===== src/rtl/nap_alarm_trigger.sv =====
// ============================================================================
// nap_alarm_trigger : wake-alarm FSM (IDLE/ARMED/RINGING/DONE) with BCD
//                     time match, timed ring with buzzer pattern, cancel/ack.
// Revision: 1.0
// ============================================================================
`default_nettype none

module nap_alarm_trigger #(
    parameter int unsigned RING_SECONDS = 30,
    parameter logic [1:0]  IDLE_ST      = 2'd0,
    parameter logic [1:0]  ARMED_ST     = 2'd1,
    parameter logic [1:0]  RING_ST      = 2'd2,
    parameter logic [1:0]  DONE_ST      = 2'd3
) (
    input  logic        clk,
    input  logic        rst,
    input  logic        set_complete,
    input  logic [23:0] target_time,
    input  logic [23:0] cur_time,
    input  logic        sec_tick,
    input  logic        sharp,
    output logic        armed,
    output logic        alarm,
    output logic        buzz,
    output logic        nap_done,
    output logic [1:0]  state
);

    typedef enum logic [1:0] {
        S_IDLE  = IDLE_ST,
        S_ARMED = ARMED_ST,
        S_RING  = RING_ST,
        S_DONE  = DONE_ST
    } state_t;

    localparam logic [7:0] RING_LOAD = 8'(RING_SECONDS);

    state_t      cur_state;
    state_t      nxt_state;
    logic [23:0] target_reg;
    logic [7:0]  ring_cnt;
    logic [7:0]  nxt_cnt;
    logic        buzz_reg;
    logic        nxt_buzz;
    logic        armed_reg;
    logic        alarm_reg;
    logic        done_reg;
    logic        time_match;

    assign time_match = (target_reg == cur_time);

    always_ff @(posedge clk or negedge rst) begin
        if (!rst) begin
            cur_state  <= S_IDLE;
            target_reg <= 24'd0;
            ring_cnt   <= 8'd0;
            buzz_reg   <= 1'b0;
            armed_reg  <= 1'b0;
            alarm_reg  <= 1'b0;
            done_reg   <= 1'b0;
        end else begin
            cur_state <= nxt_state;
            ring_cnt  <= nxt_cnt;
            buzz_reg  <= nxt_buzz;
            armed_reg <= (nxt_state == S_ARMED);
            alarm_reg <= (nxt_state == S_RING);
            done_reg  <= (nxt_state == S_DONE);
            if (set_complete) begin
                target_reg <= target_time;
            end
        end
    end

    // set_complete outranks sharp, which outranks match/timeout.
    always_comb begin
        nxt_state = cur_state;
        nxt_cnt   = ring_cnt;
        nxt_buzz  = 1'b0;
        case (cur_state)
            S_IDLE: begin
                if (set_complete) begin
                    nxt_state = S_ARMED;
                end
            end
            S_ARMED: begin
                if (set_complete) begin
                    nxt_state = S_ARMED;
                end else if (sharp) begin
                    nxt_state = S_IDLE;
                end else if (time_match) begin
                    nxt_state = S_RING;
                    nxt_cnt   = RING_LOAD;
                    nxt_buzz  = 1'b1;
                end
            end
            S_RING: begin
                nxt_buzz = buzz_reg;
                if (set_complete) begin
                    nxt_state = S_ARMED;
                    nxt_buzz  = 1'b0;
                end else if (sharp) begin
                    nxt_state = S_DONE;
                    nxt_buzz  = 1'b0;
                end else if (sec_tick) begin
                    if (ring_cnt != 8'd0) begin
                        nxt_cnt = ring_cnt - 8'd1;
                    end
                    if (ring_cnt == 8'd1) begin
                        nxt_state = S_DONE;
                        nxt_buzz  = 1'b0;
                    end else begin
                        nxt_buzz = ~buzz_reg;
                    end
                end
            end
            S_DONE: begin
                nxt_state = S_IDLE;
            end
            default: begin
                nxt_state = S_IDLE;
            end
        endcase
    end

    assign armed    = armed_reg;
    assign alarm    = alarm_reg;
    assign buzz     = buzz_reg;
    assign nap_done = done_reg;
    assign state    = cur_state;

endmodule

`default_nettype wire


===== config.mk =====
export PLATFORM = ihp-sg13g2
export DESIGN_NAME = nap_alarm_trigger
export DESIGN_NICKNAME = d
export VERILOG_FILES = /design/src/rtl/nap_alarm_trigger.sv
export SDC_FILE = /design/constraint.sdc
export NUM_CORES = 1
export LEC_CHECK = 0
export ABC_AREA = 1
export BUFFER_PORTS_ARGS = -buffer_cell sg13g2_buf_2
export CORE_ASPECT_RATIO = 1.1
export CORE_MARGIN = 25
export CORE_UTILIZATION = 53
export CTS_CLUSTER_SIZE = 7
export DETAILED_ROUTE_END_ITERATION = 6
export MAX_ROUTING_LAYER = Metal4
export PLACE_DENSITY = 0.84
export SETUP_SLACK_MARGIN = 0.3
export SLEW_MARGIN = 15
export SYNTH_ARGS = -nofsm -noshare
export SYNTH_HDL_FRONTEND = slang
export SYNTH_SLANG_ARGS = --single-unit

===== constraint.sdc =====
create_clock -name clk -period 1.3 [get_ports clk]
set_input_delay 0 -clock clk [delete_from_list [all_inputs] [get_ports clk]]
set_output_delay 0 -clock clk [all_outputs]
set_load 0.01 [all_outputs]

===== ihp-sg13g2_excerpts/config.mk =====
# Excerpt of ihp-sg13g2/config.mk
# A value set with ?= is a default, which the design's own settings replace.
export DONT_USE_CELLS += \
sg13g2_lgcp_1 \
sg13g2_sighold \
sg13g2_slgcp_1 \
sg13g2_dfrbp_2
export MIN_ROUTING_LAYER    ?= Metal2
export MAX_ROUTING_LAYER    ?= Metal5

===== ihp-sg13g2_excerpts/tech.lef =====
# Excerpt of ihp-sg13g2/lef/sg13g2_tech.lef
LAYER Metal1
  TYPE ROUTING ;
  DIRECTION HORIZONTAL ;
  PITCH 0.42 ;
  WIDTH 0.16 ;
END Metal1
LAYER Metal2
  TYPE ROUTING ;
  DIRECTION VERTICAL ;
  PITCH 0.48 ;
  WIDTH 0.20 ;
END Metal2
LAYER Metal3
  TYPE ROUTING ;
  DIRECTION HORIZONTAL ;
  PITCH 0.42 ;
  WIDTH 0.20 ;
END Metal3
LAYER Metal4
  TYPE ROUTING ;
  DIRECTION VERTICAL ;
  PITCH 0.48 ;
  WIDTH 0.20 ;
END Metal4
LAYER Metal5
  TYPE ROUTING ;
  DIRECTION HORIZONTAL ;
  PITCH 0.42 ;
  WIDTH 0.20 ;
END Metal5
# Excerpt of ihp-sg13g2/lef/sg13g2_stdcell.lef
SITE CoreSite
  CLASS CORE ;
  SIZE 0.48 BY 3.78 ;
END CoreSite

===== ihp-sg13g2_excerpts/setRC.tcl =====
# Excerpt of ihp-sg13g2/setRC.tcl
# Resistance in kohm and capacitance in pF, per um of wire. Final timing uses extracted values instead.
set_layer_rc -layer Metal2 -resistance 2.53519E-03 -capacitance 1.69121E-04
set_layer_rc -layer Metal3 -resistance 1.54329E-03 -capacitance 1.82832E-04
set_layer_rc -layer Metal4 -resistance 6.31424E-04 -capacitance 1.66454E-04
set_layer_rc -layer Metal5 -resistance 6.84051E-04 -capacitance 8.57431E-05
set_wire_rc -signal -resistance 2.07259E-03 -capacitance 1.73072E-04
set_wire_rc -clock -resistance 2.48603E-03 -capacitance 1.44812E-04

===== ihp-sg13g2_excerpts/cells.lib =====
/* Parts of the Liberty data used for synthesis and timing (excerpt, values as in the source). It
   holds, for a selection of cell families, the type with the most instances after synthesis (run
   1). Some cells of the worst setup path after layout (run 1) are included. Some of that path's
   arcs have their delay table, with only the index points near the path's slews and loads. The
   other tables are samples, cut to their first index points. Everything else is left out. */
/* ihp-sg13g2/lib/sg13g2_stdcell_typ_1p20V_25C.lib */
library (sg13g2_stdcell_typ_1p20V_25C) {
  delay_model : table_lookup;
  capacitive_load_unit (1,pf);
  leakage_power_unit : "1pW";
  time_unit : "1ns";
  voltage_unit : "1V";
  nom_temperature : 25;
  nom_voltage : 1.2;
  operating_conditions (sg13g2_stdcell_typ_1p20V_25C) {
    process : 1;
    temperature : 25;
    voltage : 1.2;
  }
  power_lut_template (POWER_7x7ds1) {
    variable_1 : input_transition_time;
    variable_2 : total_output_net_capacitance;
  }
  lu_table_template (TIMING_DELAY_7x7ds1) {
    variable_1 : input_net_transition;
    variable_2 : total_output_net_capacitance;
  }
  power_lut_template (passive_POWER_7x1ds1) {
    variable_1 : input_transition_time;
  }
  cell (sg13g2_dfrbpq_1) {
    area : 48.9888;
    cell_leakage_power : 510.516;
    pin (Q) {
      direction : "output";
      function : "IQ";
      max_capacitance : 0.3;
    }
    pin (CLK) {
      direction : "input";
      capacitance : 0.00276968;
      internal_power () {
        rise_power (passive_POWER_7x1ds1) {
          index_1 ("0.0186, 0.0966");
          values ( \
            "0.0110468, 0.0106605" \
          );
        }
      }
    }
    pin (D) {
      direction : "input";
      capacitance : 0.00141962;
    }
    pin (RESET_B) {
      direction : "input";
      capacitance : 0.00508666;
    }
    ff (IQ,IQN) {
      clear : "RESET_B'";
      clocked_on : "CLK";
      next_state : "D";
    }
  }
  cell (sg13g2_dfrbpq_2) {
    area : 50.8032;
    pin (Q) {
      direction : "output";
      function : "IQ";
      max_capacitance : 0.6;
      timing () {
        related_pin : "CLK";
        timing_sense : non_unate;
        timing_type : rising_edge;
        cell_rise (TIMING_DELAY_7x7ds1) {
          index_1 ("0.0186, 0.0966, 0.174");
          index_2 ("0.001, 0.0468");
          values ( \
            "0.167479, 0.239245", \
            "0.205028, 0.276785", \
            "0.230715, 0.302456" \
          );
        }
      }
    }
    pin (CLK) {
      direction : "input";
      capacitance : 0.00277906;
    }
    pin (D) {
      direction : "input";
      capacitance : 0.00142328;
    }
    pin (RESET_B) {
      direction : "input";
      capacitance : 0.00513072;
    }
    ff (IQ,IQN) {
      clear : "RESET_B'";
      clocked_on : "CLK";
      next_state : "D";
    }
  }
  cell (sg13g2_mux2_1) {
    area : 18.144;
    cell_leakage_power : 246.339;
    pin (X) {
      direction : "output";
      function : "(!S*A0)+(S*A1)";
      max_capacitance : 0.3;
      internal_power () {
        related_pin : "S";
        rise_power (POWER_7x7ds1) {
          index_1 ("0.0186, 0.0966");
          index_2 ("0.001, 0.0234");
          values ( \
            "0.00907677, 0.00945737", \
            "0.00898543, 0.00934673" \
          );
        }
      }
    }
    pin (A0) {
      direction : "input";
      capacitance : 0.00278055;
    }
    pin (A1) {
      direction : "input";
      capacitance : 0.00288461;
    }
    pin (S) {
      direction : "input";
      capacitance : 0.00505031;
    }
  }
  cell (sg13g2_nand2_1) {
    area : 7.2576;
    cell_leakage_power : 81.2456;
    pin (Y) {
      direction : "output";
      function : "!(A*B)";
      max_capacitance : 0.3;
    }
    pin (A) {
      direction : "input";
      capacitance : 0.00288593;
    }
    pin (B) {
      direction : "input";
      capacitance : 0.00297812;
    }
  }
  cell (sg13g2_nand2_2) {
    area : 10.8864;
    pin (Y) {
      direction : "output";
      function : "!(A*B)";
      max_capacitance : 0.6;
      timing () {
        related_pin : "A";
        timing_sense : negative_unate;
        timing_type : combinational;
        cell_fall (TIMING_DELAY_7x7ds1) {
          index_1 ("0.0186, 0.0966");
          index_2 ("0.001, 0.0468, 0.078");
          values ( \
            "0.027759, 0.128487, 0.194985", \
            "0.0486642, 0.169885, 0.237191" \
          );
        }
      }
    }
    pin (A) {
      direction : "input";
      capacitance : 0.00559162;
    }
    pin (B) {
      direction : "input";
      capacitance : 0.00571313;
    }
  }
  cell (sg13g2_nor2_2) {
    area : 10.8864;
    pin (Y) {
      direction : "output";
      function : "!(A+B)";
      max_capacitance : 0.3;
      timing () {
        related_pin : "B";
        timing_sense : negative_unate;
        timing_type : combinational;
        cell_rise (TIMING_DELAY_7x7ds1) {
          index_1 ("0.0186, 0.0966");
          index_2 ("0.001, 0.0234");
          values ( \
            "0.0310609, 0.0993172", \
            "0.0515849, 0.133242" \
          );
        }
      }
    }
    pin (A) {
      direction : "input";
      capacitance : 0.00580332;
    }
    pin (B) {
      direction : "input";
      capacitance : 0.00560432;
    }
  }
  cell (sg13g2_xnor2_1) {
    area : 14.5152;
    pin (Y) {
      direction : "output";
      function : "!(A^B)";
      max_capacitance : 0.3;
      timing () {
        related_pin : "A";
        timing_sense : non_unate;
        timing_type : combinational;
        cell_rise (TIMING_DELAY_7x7ds1) {
          index_1 ("0.0186, 0.0966");
          index_2 ("0.001, 0.0234, 0.039");
          values ( \
            "0.0543961, 0.186415, 0.276347", \
            "0.0819378, 0.218583, 0.308879" \
          );
        }
      }
    }
    pin (A) {
      direction : "input";
      capacitance : 0.00562179;
    }
    pin (B) {
      direction : "input";
      capacitance : 0.00508831;
    }
  }
}

# The excerpt's cells in the synthesized netlist (run 1)
# synth_cell_usage
cell	n	area_um2
nand2_1	43	312.1
dfrbpq_1	38	1861.6
mux2_1	24	435.5
xnor2_1	24	348.4
nor2_2	4	43.5
nand2_2	2	21.8
other types (15)	63	560.6
total	198	3583.4

# Cell delays on the worst setup path of the routed design (run 1)
# Loads are pin plus wire capacitance. Wire resistance can move a delay away from a plain table lookup.
# layout_launch
path_type	reg-to-reg
launch_clk_at_ns	0.2242
# layout_arcs
cell	arc	edges	input_wire_delay_ns	in_slew_ns	fanout	output_load_pF	arc_delay_ns
dfrbpq_2	CLK->Q	rise->rise	0.0000	0.0395	2	0.0124	0.1953
xnor2_1	A->Y	rise->rise	0.0002	0.0389	1	0.0130	0.1331
nand2_2	B->Y	rise->fall	0.0002	0.1328	1	0.0123	0.0935
nor2_2	B->Y	fall->rise	0.0002	0.0630	1	0.0065	0.0614
nand2_2	B->Y	rise->fall	0.0000	0.0510	1	0.0108	0.0659
nor2_2	A->Y	fall->rise	0.0001	0.0499	2	0.0100	0.0768
nand2_2	B->Y	rise->fall	0.0001	0.0634	2	0.0089	0.0656
nand2_2	A->Y	fall->rise	0.0000	0.0468	2	0.0177	0.0543
nand2_2	A->Y	rise->fall	0.0001	0.0521	8	0.0427	0.1362
nand2_1	B->Y	fall->rise	0.0005	0.1460	1	0.0033	0.0708
nand2_1	A->Y	rise->fall	0.0000	0.0507	1	0.0022	0.0452
# layout_capture
arrival_ns	1.2238
required_ns	1.4115
path_slack_ns	0.1877

==> flow_metrics.env, run 1 <==
export IMPL_status="finished, final reports clean"
export IMPL_cp_slowest_cell="dfrbpq_2"
export IMPL_largest_reg_flops=24
export IMPL_antenna_found_initial=0
export IMPL_die_h_microns=136.2
export IMPL_slowest_delay_ns=0.20
export IMPL_synth_fp_nets=251
export IMPL_endpoint_kind="flop"
export IMPL_drv_fanout=0
export IMPL_grtUsageTotal=0.09523
export IMPL_p_leak_nw=140.8
export IMPL_fillers=253
export IMPL_start_util=0.5542
export IMPL_routed_wl_microns=8332
export IMPL_slew_violations=0
export IMPL_cts_made_buffers=9
export IMPL_ios=59
export IMPL_combPwrFrac=0.144
export IMPL_hold_violations=0
export IMPL_postPlaceCellArea_sq_um=4159
export IMPL_core_area_sq_um=6467
export IMPL_layout_drive_gt1_share=0.3354
export IMPL_clkTransAtPathRegs_ns=0.04
export IMPL_cts_sink_count=38
export IMPL_fmax_ghz=0.8990
export IMPL_cts_tree="built"
export IMPL_hpwl_microns=5781
export IMPL_peakVddDrop_mv=6.096
export IMPL_final_cell_area_sq_um=4899
export IMPL_wl_metal2_microns=5051
export IMPL_yosys_warnings=1
export IMPL_cp_common_cell="nand2_2"
export IMPL_yosysSeqAreaShare=0.5195
export IMPL_die_area_sq_um=17490
export IMPL_worstMarginPinSlew_ns=0.2461
export IMPL_drtAntennaViolNets=0
export IMPL_power_switching_mw=0.4869
export IMPL_viasPerCell=5.589
export IMPL_drt_pass1_iter_count=4
export IMPL_p_seq_frac=0.657
export IMPL_overflow=0
export IMPL_path_max_fanout=8
export IMPL_synth_cell_types=21
export IMPL_swShare=0.1836
export IMPL_seq_area_sq_um=1887
export IMPL_port_buffers=58
export IMPL_syn_avg_cell_area_sq_um=18.10
export IMPL_ys_ff_latch=38
export IMPL_p_per_area_nw_per_um2=541.4
export IMPL_grt_max_degree=9
export IMPL_crit_chain="xnor2_1 -> nand2_2 -> nor2_2 -> nand2_2 -> nor2_2 -> nand2_2 -> nand2_2 -> nand2_2 -> nand2_1 -> nand2_1"
export IMPL_tap_cells=0
export IMPL_area_growth_pct=36.71
export IMPL_cts_root_buffer="buf_4"
export IMPL_slew_headroom=0.9019
export IMPL_intPower_mw=2.165
export IMPL_cp_required_ns=1.41
export IMPL_wl_per_cell_microns=26.37
export IMPL_setup_viol=0
export IMPL_die_w_microns=128.4
export IMPL_drt_iter0_drc=123
export IMPL_vias=1766
export IMPL_num_antenna_cells=0
export IMPL_h_tree_depth=3
export IMPL_skew_ns=0.007860
export IMPL_grt_pass1_wl_microns=12590
export IMPL_clkPwrFrac=0.199
export IMPL_grt_pass1_vias=1790
export IMPL_synthCells=198
export IMPL_place_congestion=0.6513
export IMPL_multi_input_area_sq_um=1646
export IMPL_synth_area_sq_um=3583
export IMPL_rows=22
export IMPL_wl_metal3_microns=2808
export IMPL_final_period_utilization=0.8556
export IMPL_min_path_type="input pin to flop"
export IMPL_worstPathArrival_ns=1.22
export IMPL_critical_path_class="flop to flop"
export IMPL_period_minus_slack_ns=1.112
export IMPL_cp_start_kind="flop"
export IMPL_clk_latency_ns=0.23
export IMPL_ctsLongestPathBuffers=2
export IMPL_nets=369
export IMPL_rsz0062_at_grt="true"
export IMPL_fin_tns_setup_ns=0
export IMPL_max_cap_violations=0
export IMPL_drc_errors=0
export IMPL_wl_metal4_microns=472
## path summary, 6_finish.rpt
| kind | from | to | slack, ns | cells past startpoint |
|---|---|---|---|---|
| setup / recovery | target_reg[21]$_DFFE_PN0P_ | ring_cnt[7]$_DFFE_PN0P_ | 0.19 | 10 |
| min in group asynchronous | rst | target_reg[10]$_DFFE_PN0P_ | 0.35 | 2 |
| setup reg to reg | target_reg[21]$_DFFE_PN0P_ | ring_cnt[7]$_DFFE_PN0P_ | 0.19 | 10 |
| hold reg to reg | ring_cnt[7]$_DFFE_PN0P_ | ring_cnt[7]$_DFFE_PN0P_ | 0.31 | 2 |
| max in group asynchronous | rst | state[1]$_DFF_PN0_ | 0.53 | 4 |
| hold / removal | sharp | buzz$_DFFE_PN0P_ | 0.02 | 4 |
## cell families (layout without fill, tap and decap cells)
group                  count (synthesis)  in the layout  share of synthesized area
AO/OA/AOI/OAI                         12             12                    0.03137
XOR/XNOR                              24             24                    0.09722
buffers and inverters                 15            133                    0.03544
flip-flops                            38             38                     0.5195
multiplexers                          24             24                     0.1215
AND/OR/NAND/NOR                       85             85                     0.1949
## final cells by class
class,count,share of cell area
sequential,38,0.3852
multi-input combinational,145,0.3359
inverter,12,0.01370
clock buffer,9,0.02667
timing repair buffer,110,0.2363
clock inverter,2,0.002222
## stage by stage
stage | setup WS (ns) | utilization | std cells | hold slack, ns | power, mW
finish | 0.1877 | 0.7576 | 316 | 0.02307 | 2.652
global placement | 0.1634 | 0.6431 | 267 | 0.1884 | 2.024
floorplan | 0.3375 | - | 198 | 0.09701 | 1.918
CTS | 0.2484 | 0.7478 | 312 | 0.004772 | 2.628
global route | 0.1204 | 0.7576 | 316 | 0.02692 | 2.746
detailed placement | 0.1195 | 0.6431 | 267 | 0.1907 | 2.037
## synth_stat cells, drive strengths merged
library cell   n  area, sq um
inv           12        67.13
o21ai          2        18.14
nand3         12        108.9
nor2          17        137.9
nand2b         1        9.072
nor2b          2        18.14
a21oi          8        72.58
nand4          4        43.55
mux2          24        435.5
a22oi          2        21.70
nand2         45        333.8
xnor2         24        348.4
nor3           3        34.47
dfrbpq        38         1862
nand3b         1        12.70
buf            3        59.88
## routing by layer
metal	track usage	part of all wire
Metal2	0.2028	0.61
Metal3	0.08106	0.34
Metal4	0.006269	0.057
Metal5	-	0
## power by group through the flow
stage                     clock (mW)  combinational (mW)  sequential, mW
after floorplan                    0               0.187            1.73
after global placement             0               0.284            1.74
after detailed placement           0               0.293            1.74
after CTS                      0.528               0.361            1.74
after global routing           0.578               0.417            1.75
final                          0.528               0.381            1.74
## worst max-delay path, delay by kind of cell, from the launching register on
family | cells | cell delay, ns
AND/OR/NAND/NOR | 9 | 0.68
flip-flops | 1 | 0.20
XOR/XNOR | 1 | 0.13
## repair_timing
item / CTS / global route
setup buffers: 9 / 4
resized for setup: 22 / 10
endpoints found under the setup margin: 10 / 14
hold endpoints to repair: 26 / 0
hold buffers: 25 / 0
pin swaps: 14 / 11
## cell usage in the layout, fill, tap and decap left out, types with 4 or more instances in the layout
cell type | synthesis | final
nand2_1 | 43 | 38
dfrbpq_1 | 38 | 24
mux2_1 | 24 | 24
nand4_1 | 4 | 4
inv_1 | 11 | 13
buf_4 | 0 | 10
dlygate4sd3_1 | 0 | 25
a21oi_1 | 8 | 6
nor2_2 | 4 | 10
nand2_2 | 2 | 7
nand3_1 | 12 | 12
xnor2_1 | 24 | 24
nor2_1 | 13 | 7
dfrbpq_2 | 0 | 14
buf_1 | 2 | 23
buf_2 | 0 | 60
No activity file was read; power rests on OpenSTA's default activity.
==> run 2, diff against run 1 <==
--- a/config.mk
+++ b/config.mk
@@ -14,6 +14,7 @@
 export DETAILED_ROUTE_END_ITERATION = 6
 export MAX_ROUTING_LAYER = Metal4
 export PLACE_DENSITY = 0.84
+export RECOVER_POWER = 100
 export SETUP_SLACK_MARGIN = 0.3
 export SLEW_MARGIN = 15
 export SYNTH_ARGS = -nofsm -noshare
==> run 2 against run 1 <==
Net effect:
- clock-buffer cell count unchanged
- largest power group unchanged
- critical path type unchanged
- final area down 0.89%
- largest cell class unchanged
- setup slack worse by 0.018 ns
- clock power about the same
- sequential cell count unchanged
==> flow_metrics.env, run 2 (synthesis gave the netlist of run 1 again) <==
export IMPL_grtUsageTotal=0.09523
export IMPL_endpoint_kind="flop"
export IMPL_final_cell_mix="buf_2, nand2_1, buf_1"
export IMPL_drtAntennaViolNets=0
export IMPL_cts_made_buffers=9
export IMPL_die_w_microns=128.4
export IMPL_clkPwrFrac=0.199
export IMPL_tap_cells=0
export IMPL_clkTransAtPathRegs_ns=0.04
export IMPL_overflow=0
export IMPL_skew_ns=0.008676
export IMPL_cp_common_cell="nand2_2"
export IMPL_min_path_type="input pin to flop"
export IMPL_wl_metal4_microns=441
export IMPL_setup_slack_ns=0.1692
export IMPL_p_leak_nw=140.2
export IMPL_ctsLongestPathBuffers=2
export IMPL_worstMarginPinSlew_ns=0.2469
export IMPL_fmax_ghz=0.8843
export IMPL_combPwrFrac=0.143
export IMPL_pre_cts_ws_ns=0.1195
export IMPL_p_seq_frac=0.658
export IMPL_timing_rr_end="nap_done$_DFF_PN0_"
export IMPL_drc_errors=0
export IMPL_intPower_mw=2.158
export IMPL_die_h_microns=136.2
export IMPL_grt_pass1_wl_microns=12590
export IMPL_r2r_slack_ns=0.17
export IMPL_status="finished, final reports clean"
export IMPL_cp_slowest_cell="dfrbpq_2"
export IMPL_nets=369
export IMPL_routed_wl_microns=8334
export IMPL_core_area_sq_um=6467
export IMPL_cts_sink_count=38
export IMPL_rsz0062_at_grt="true"
export IMPL_cts_tree="built"
export IMPL_clk_latency_ns=0.23
export IMPL_antenna_found_initial=0
export IMPL_fin_tns_setup_ns=0
export IMPL_cp_required_ns=1.40
export IMPL_worst_path_buf_inv=2
export IMPL_p_per_area_nw_per_um2=544.8
export IMPL_area_growth_pct=35.49
export IMPL_num_antenna_cells=0
export IMPL_viasPerCell=5.601
export IMPL_hpwl_microns=5781
export IMPL_post_route_util=0.7508
export IMPL_slew_headroom=0.9015
export IMPL_swShare=0.1839
export IMPL_min_delay_start="sharp"
export IMPL_drt_pass1_iter_count=4
export IMPL_cts_root_buffer="buf_4"
export IMPL_vias=1770
export IMPL_ios=59
export IMPL_crit_chain="xnor2_1 -> nand2_2 -> nor2_2 -> nand2_2 -> nor2_1 -> nand2_2 -> buf_1 -> nand3_1 -> buf_1 -> a21oi_1"
export IMPL_grt_pass1_vias=1790
export IMPL_wl_per_cell_microns=26.37
export IMPL_cp_start_kind="flop"
export IMPL_layout_commonest_cell="buf_2"
export IMPL_period_minus_slack_ns=1.131
export IMPL_wl_metal2_microns=5045
export IMPL_critical_path_class="flop to flop"
export IMPL_hold_path_endpoint="buzz$_DFFE_PN0P_"
export IMPL_slowest_delay_ns=0.20
export IMPL_h_tree_depth=3
export IMPL_setup_viol=0
export IMPL_hold_violations=0
export IMPL_rows=22
export IMPL_whs_path_depth=4
export IMPL_layout_drive_gt1_share=0.2816
export IMPL_power_switching_mw=0.4866
export IMPL_slew_violations=0
export IMPL_largest_reg_flops=24
export IMPL_critPathTopFamily="simple AND/OR/NAND/NOR gates"
export IMPL_fillers=266
export IMPL_worstPathArrival_ns=1.24
export IMPL_port_buffers=58
export IMPL_worstRegToRegCells=10
export IMPL_drt_iter0_drc=126
export IMPL_path_max_fanout=2
export IMPL_final_period_utilization=0.8698
export IMPL_max_cap_violations=0
export IMPL_die_area_sq_um=17490
export IMPL_drv_fanout=0
export IMPL_grt_max_degree=9
export IMPL_wl_metal3_microns=2846
export IMPL_start_util=0.5542
export IMPL_rr_startpoint="target_reg[21]$_DFFE_PN0P_"
export IMPL_peakVddDrop_mv=6.174
export IMPL_place_congestion=0.6513
[run 2: what timing repair did]
item,4_1_cts,5_1_grt
setup endpoints to repair,10,14
hold endpoints to repair,26,0
gates resized for setup,22,10
hold buffers,25,0
setup buffers,9,4
pin swaps,14,11
[run 2: worst max-delay path by stage]
stage | startpoint | endpoint | slack (ns) | cells past startpoint
5_1_grt | target_reg[21]$_DFFE_PN0P_ | ring_cnt[6]$_DFFE_PN0P_ | 0.08 | 10
6_report | target_reg[21]$_DFFE_PN0P_ | nap_done$_DFF_PN0_ | 0.17 | 10
4_1_cts | target_reg[11]$_DFFE_PN0P_ | ring_cnt[7]$_DFFE_PN0P_ | 0.25 | 10
3_5_place_dp | target_reg[0]$_DFFE_PN0P_ | ring_cnt[6]$_DFFE_PN0P_ | 0.12 | 8
3_3_place_gp | target_reg[9]$_DFFE_PN0P_ | ring_cnt[5]$_DFFE_PN0P_ | 0.16 | 10
2_1_floorplan | target_reg[9]$_DFFE_PN0P_ | ring_cnt[0]$_DFFE_PN0P_ | 0.34 | 10
[run 2: power by group through the flow]
stage	registers, mW	logic [mW]	clock network (mW)
detailed placement	1.74	0.293	0
floorplan	1.73	0.187	0
finish	1.74	0.378	0.527
global placement	1.74	0.284	0
CTS	1.74	0.361	0.528
global route	1.75	0.414	0.578
[run 2: stage by stage]
stage,hold WS (ns),power (mW),std cells,cell area (sq um)
after CTS,0.004772,2.628,312,4835
after global routing,0.02697,2.738,316,4855
after global placement,0.1884,2.024,267,4159
final,0.02194,2.645,316,4855
after floorplan,0.09701,1.918,198,3583
after detailed placement,0.1907,2.037,267,4159
[run 2: worst reg2reg max path, stage by stage, from the launching register on]
cell	delay [ns]
dfrbpq_2	0.20
xnor2_1	0.13
nand2_2	0.09
nor2_2	0.06
nand2_2	0.06
nor2_1	0.10
nand2_2	0.08
buf_1	0.07
nand3_1	0.06
buf_1	0.10
a21oi_1	0.06
[run 2: area by class of cell]
class | instances | area [sq um] | area share
Multi-Input combinational cell | 145 | 1633 | 0.3363
Timing Repair Buffer | 110 | 1134 | 0.2336
Clock inverter | 2 | 10.89 | 0.002242
Clock buffer | 9 | 130.6 | 0.02691
Inverter | 12 | 67.13 | 0.01383
Sequential cell | 38 | 1880 | 0.3871
[run 2: routing by layer]
layer   track usage  vias to the layer above  part of all wire
Metal4     0.006269                        0             0.053
Metal2       0.2028                      791              0.61
Metal3      0.08106                       60              0.34
Metal1            -                      919                 -
Metal5            -                        -                 0
==> run 3, diff against run 2 <==
==> constraint.sdc (replaced) <==
create_clock -name clk -period 1.3 [get_ports clk]
set_input_delay 0.065 -clock clk [delete_from_list [all_inputs] [get_ports clk]]
set_output_delay 0.065 -clock clk [all_outputs]
set_load 0.01 [all_outputs]
==> run 3 against run 2 <==
Net effect:
- power is 1.7% lower
- via count is 8.0% lower
- largest cell class unchanged
- core utilization down 4.9 points
- non-clock buffer count decreased by 21
- first-iteration DRC count fell by 16%
- die area is the same
- maximum frequency increased by 4.5%
- worst hold slack improved by 0.0032 ns
==> flow_metrics.env, run 3 (synthesis gave the netlist of run 1 again) <==
export IMPL_status="finished, final reports clean"
export IMPL_instances_no_fill=295
export IMPL_drv_fanout=0
export IMPL_critPathTopFamily="simple AND/OR/NAND/NOR gates"
export IMPL_cts_root_buffer="buf_4"
export IMPL_fmax_ghz=0.9240
export IMPL_endpoint_kind="flop"
export IMPL_port_buffers=58
export IMPL_skew_ns=0.004199
export IMPL_worst_path_buf_inv=1
export IMPL_place_congestion=0.6542
export IMPL_vias=1628
export IMPL_drt_pass1_iter_count=4
export IMPL_dp_cells=266
export IMPL_rsz0062_at_grt="true"
export IMPL_worstPathArrival_ns=1.20
export IMPL_overflow=0
export IMPL_peakVddDrop_mv=5.042
export IMPL_ctsLongestPathBuffers=2
export IMPL_p_leak_nw=151.0
export IMPL_worstMarginPinSlew_ns=0.2331
export IMPL_ios=59
export IMPL_hpwl_microns=5689
export IMPL_max_cap_violations=0
export IMPL_setup_viol=0
export IMPL_crit_chain="xnor2_1 -> nand2_1 -> nor2_1 -> nand2_1 -> nor2_2 -> nand2_2 -> nand2_2 -> nand2_2 -> buf_8 -> nand2_1 -> nand2_1"
export IMPL_p_per_area_nw_per_um2=573.3
export IMPL_largest_reg_flops=24
export IMPL_wl_per_cell_microns=25.16
export IMPL_clk_latency_ns=0.23
export IMPL_path_max_fanout=8
export IMPL_drc_errors=0
export IMPL_pre_cts_ws_ns=0.1640
export IMPL_cp_start_kind="flop"
export IMPL_seq_area_sq_um=1887
export IMPL_fillers=311
export IMPL_die_area_sq_um=17490
export IMPL_cts_tree="built"
export IMPL_cp_common_cell="nand2_1"
export IMPL_fin_tns_setup_ns=0
export IMPL_antenna_found_initial=0
export IMPL_viasPerCell=5.519
export IMPL_area_growth_pct=26.58
export IMPL_tap_cells=0
export IMPL_cp_slowest_cell="dfrbpq_2"
export IMPL_hold_violations=0
export IMPL_grt_max_degree=9
export IMPL_cts_made_buffers=9
export IMPL_grtUsageTotal=0.08634
export IMPL_rows=22
export IMPL_routed_wl_microns=7422
export IMPL_die_h_microns=136.2
export IMPL_grt_pass1_wl_microns=11550
export IMPL_multi_input_area_sq_um=1657
export IMPL_slew_violations=0
export IMPL_setup_slack_ns=0.2178
export IMPL_period_minus_slack_ns=1.082
export IMPL_slowest_delay_ns=0.19
export IMPL_cts_sink_count=38
export IMPL_h_tree_depth=3
export IMPL_cp_required_ns=1.41
export IMPL_final_cell_mix="buf_2, buf_1, nand2_1"
export IMPL_die_w_microns=128.4
export IMPL_slew_headroom=0.9070
export IMPL_final_period_utilization=0.8325
export IMPL_nets=348
export IMPL_critical_path_class="flop to flop"
export IMPL_start_util=0.5542
export IMPL_drt_iter0_drc=106
export IMPL_min_path_type="input pin to flop"
export IMPL_post_route_util=0.7015
export IMPL_clkTransAtPathRegs_ns=0.04
export IMPL_layout_drive_gt1_share=0.3492
export IMPL_layout_commonest_cell="buf_2"
export IMPL_grt_pass1_vias=1763
export IMPL_num_antenna_cells=0
export IMPL_core_area_sq_um=6467
export IMPL_drtAntennaViolNets=0
run 3: cell count changes in the layout (fill, tap and decap cells not counted):
cell,previous run,this run
nand2_2,6,13
dfrbpq_2,10,14
buf_8,1,2
nand2_1,39,32
nor2_2,9,10
buf_2,51,53
a21oi_2,1,0
dfrbpq_1,28,24
dlygate4sd3_1,25,1
nor2_1,8,7
a21oi_1,7,8
run 3: what timing repair did:
item / 4_1_cts / 5_1_grt
gates resized for setup: 19 / 21
hold buffers: 0 / 1
hold endpoints to repair: 0 / 1
pin swaps: 9 / 15
setup endpoints to repair: 10 / 14
setup buffers: 14 / 3
run 3: final timing paths:
path                            depth (start not counted)  slack [ns]                        end                       start
worst max-delay path                                   11        0.22    ring_cnt[1]$_DFFE_PN0P_  target_reg[15]$_DFFE_PN0P_
min in group asynchronous                               1        0.13  target_reg[0]$_DFFE_PN0P_                         rst
worst min register to register                          2        0.32    ring_cnt[6]$_DFFE_PN0P_     ring_cnt[6]$_DFFE_PN0P_
worst min-delay path                                    2        0.03  target_reg[8]$_DFFE_PN0P_              target_time[8]
max in group asynchronous                               2        0.87    ring_cnt[0]$_DFFE_PN0P_                         rst
worst max register to register                         11        0.22    ring_cnt[1]$_DFFE_PN0P_  target_reg[15]$_DFFE_PN0P_
run 3: per-stage QoR:
step                      power, mW  area, sq um  hold WS (ns)
final                         2.601         4536       0.02511
after global routing          2.705         4536      0.002384
after CTS                     2.584         4433       0.01734
after detailed placement      2.034         4144        0.2563
after global placement        2.022         4144        0.2531
after floorplan               1.918         3583        0.1620
run 3: worst register-to-register path: stages (launching register included):
cell and delay (ns):
dfrbpq_2 0.19, xnor2_1 0.10, nand2_1 0.07, nor2_1 0.07
nand2_1 0.08, nor2_2 0.08, nand2_2 0.07, nand2_2 0.07
nand2_2 0.06, buf_8 0.10, nand2_1 0.04, nand2_1 0.05
run 3: cell type report:
cell class,count,share of cell area
clock inverter,2,0.002400
inverter,12,0.01480
sequential,38,0.4160
multi-input combinational,145,0.3652
timing repair buffer,89,0.1728
clock buffer,9,0.02880
run 3: power breakdown:
part           switching, mW  total, mW  internal (mW)
logic                  0.154      0.340          0.186
registers             0.0500       1.74           1.69
clock network          0.263      0.521          0.258
run 3: layer usage:
| metal | global-route usage | wire [microns] |
|---|---|---|
| Metal2 | 0.1799 | 4413 |
| Metal3 | 0.08086 | 2799 |
| Metal4 | 0 | 209 |
| Metal5 | - | 0 |
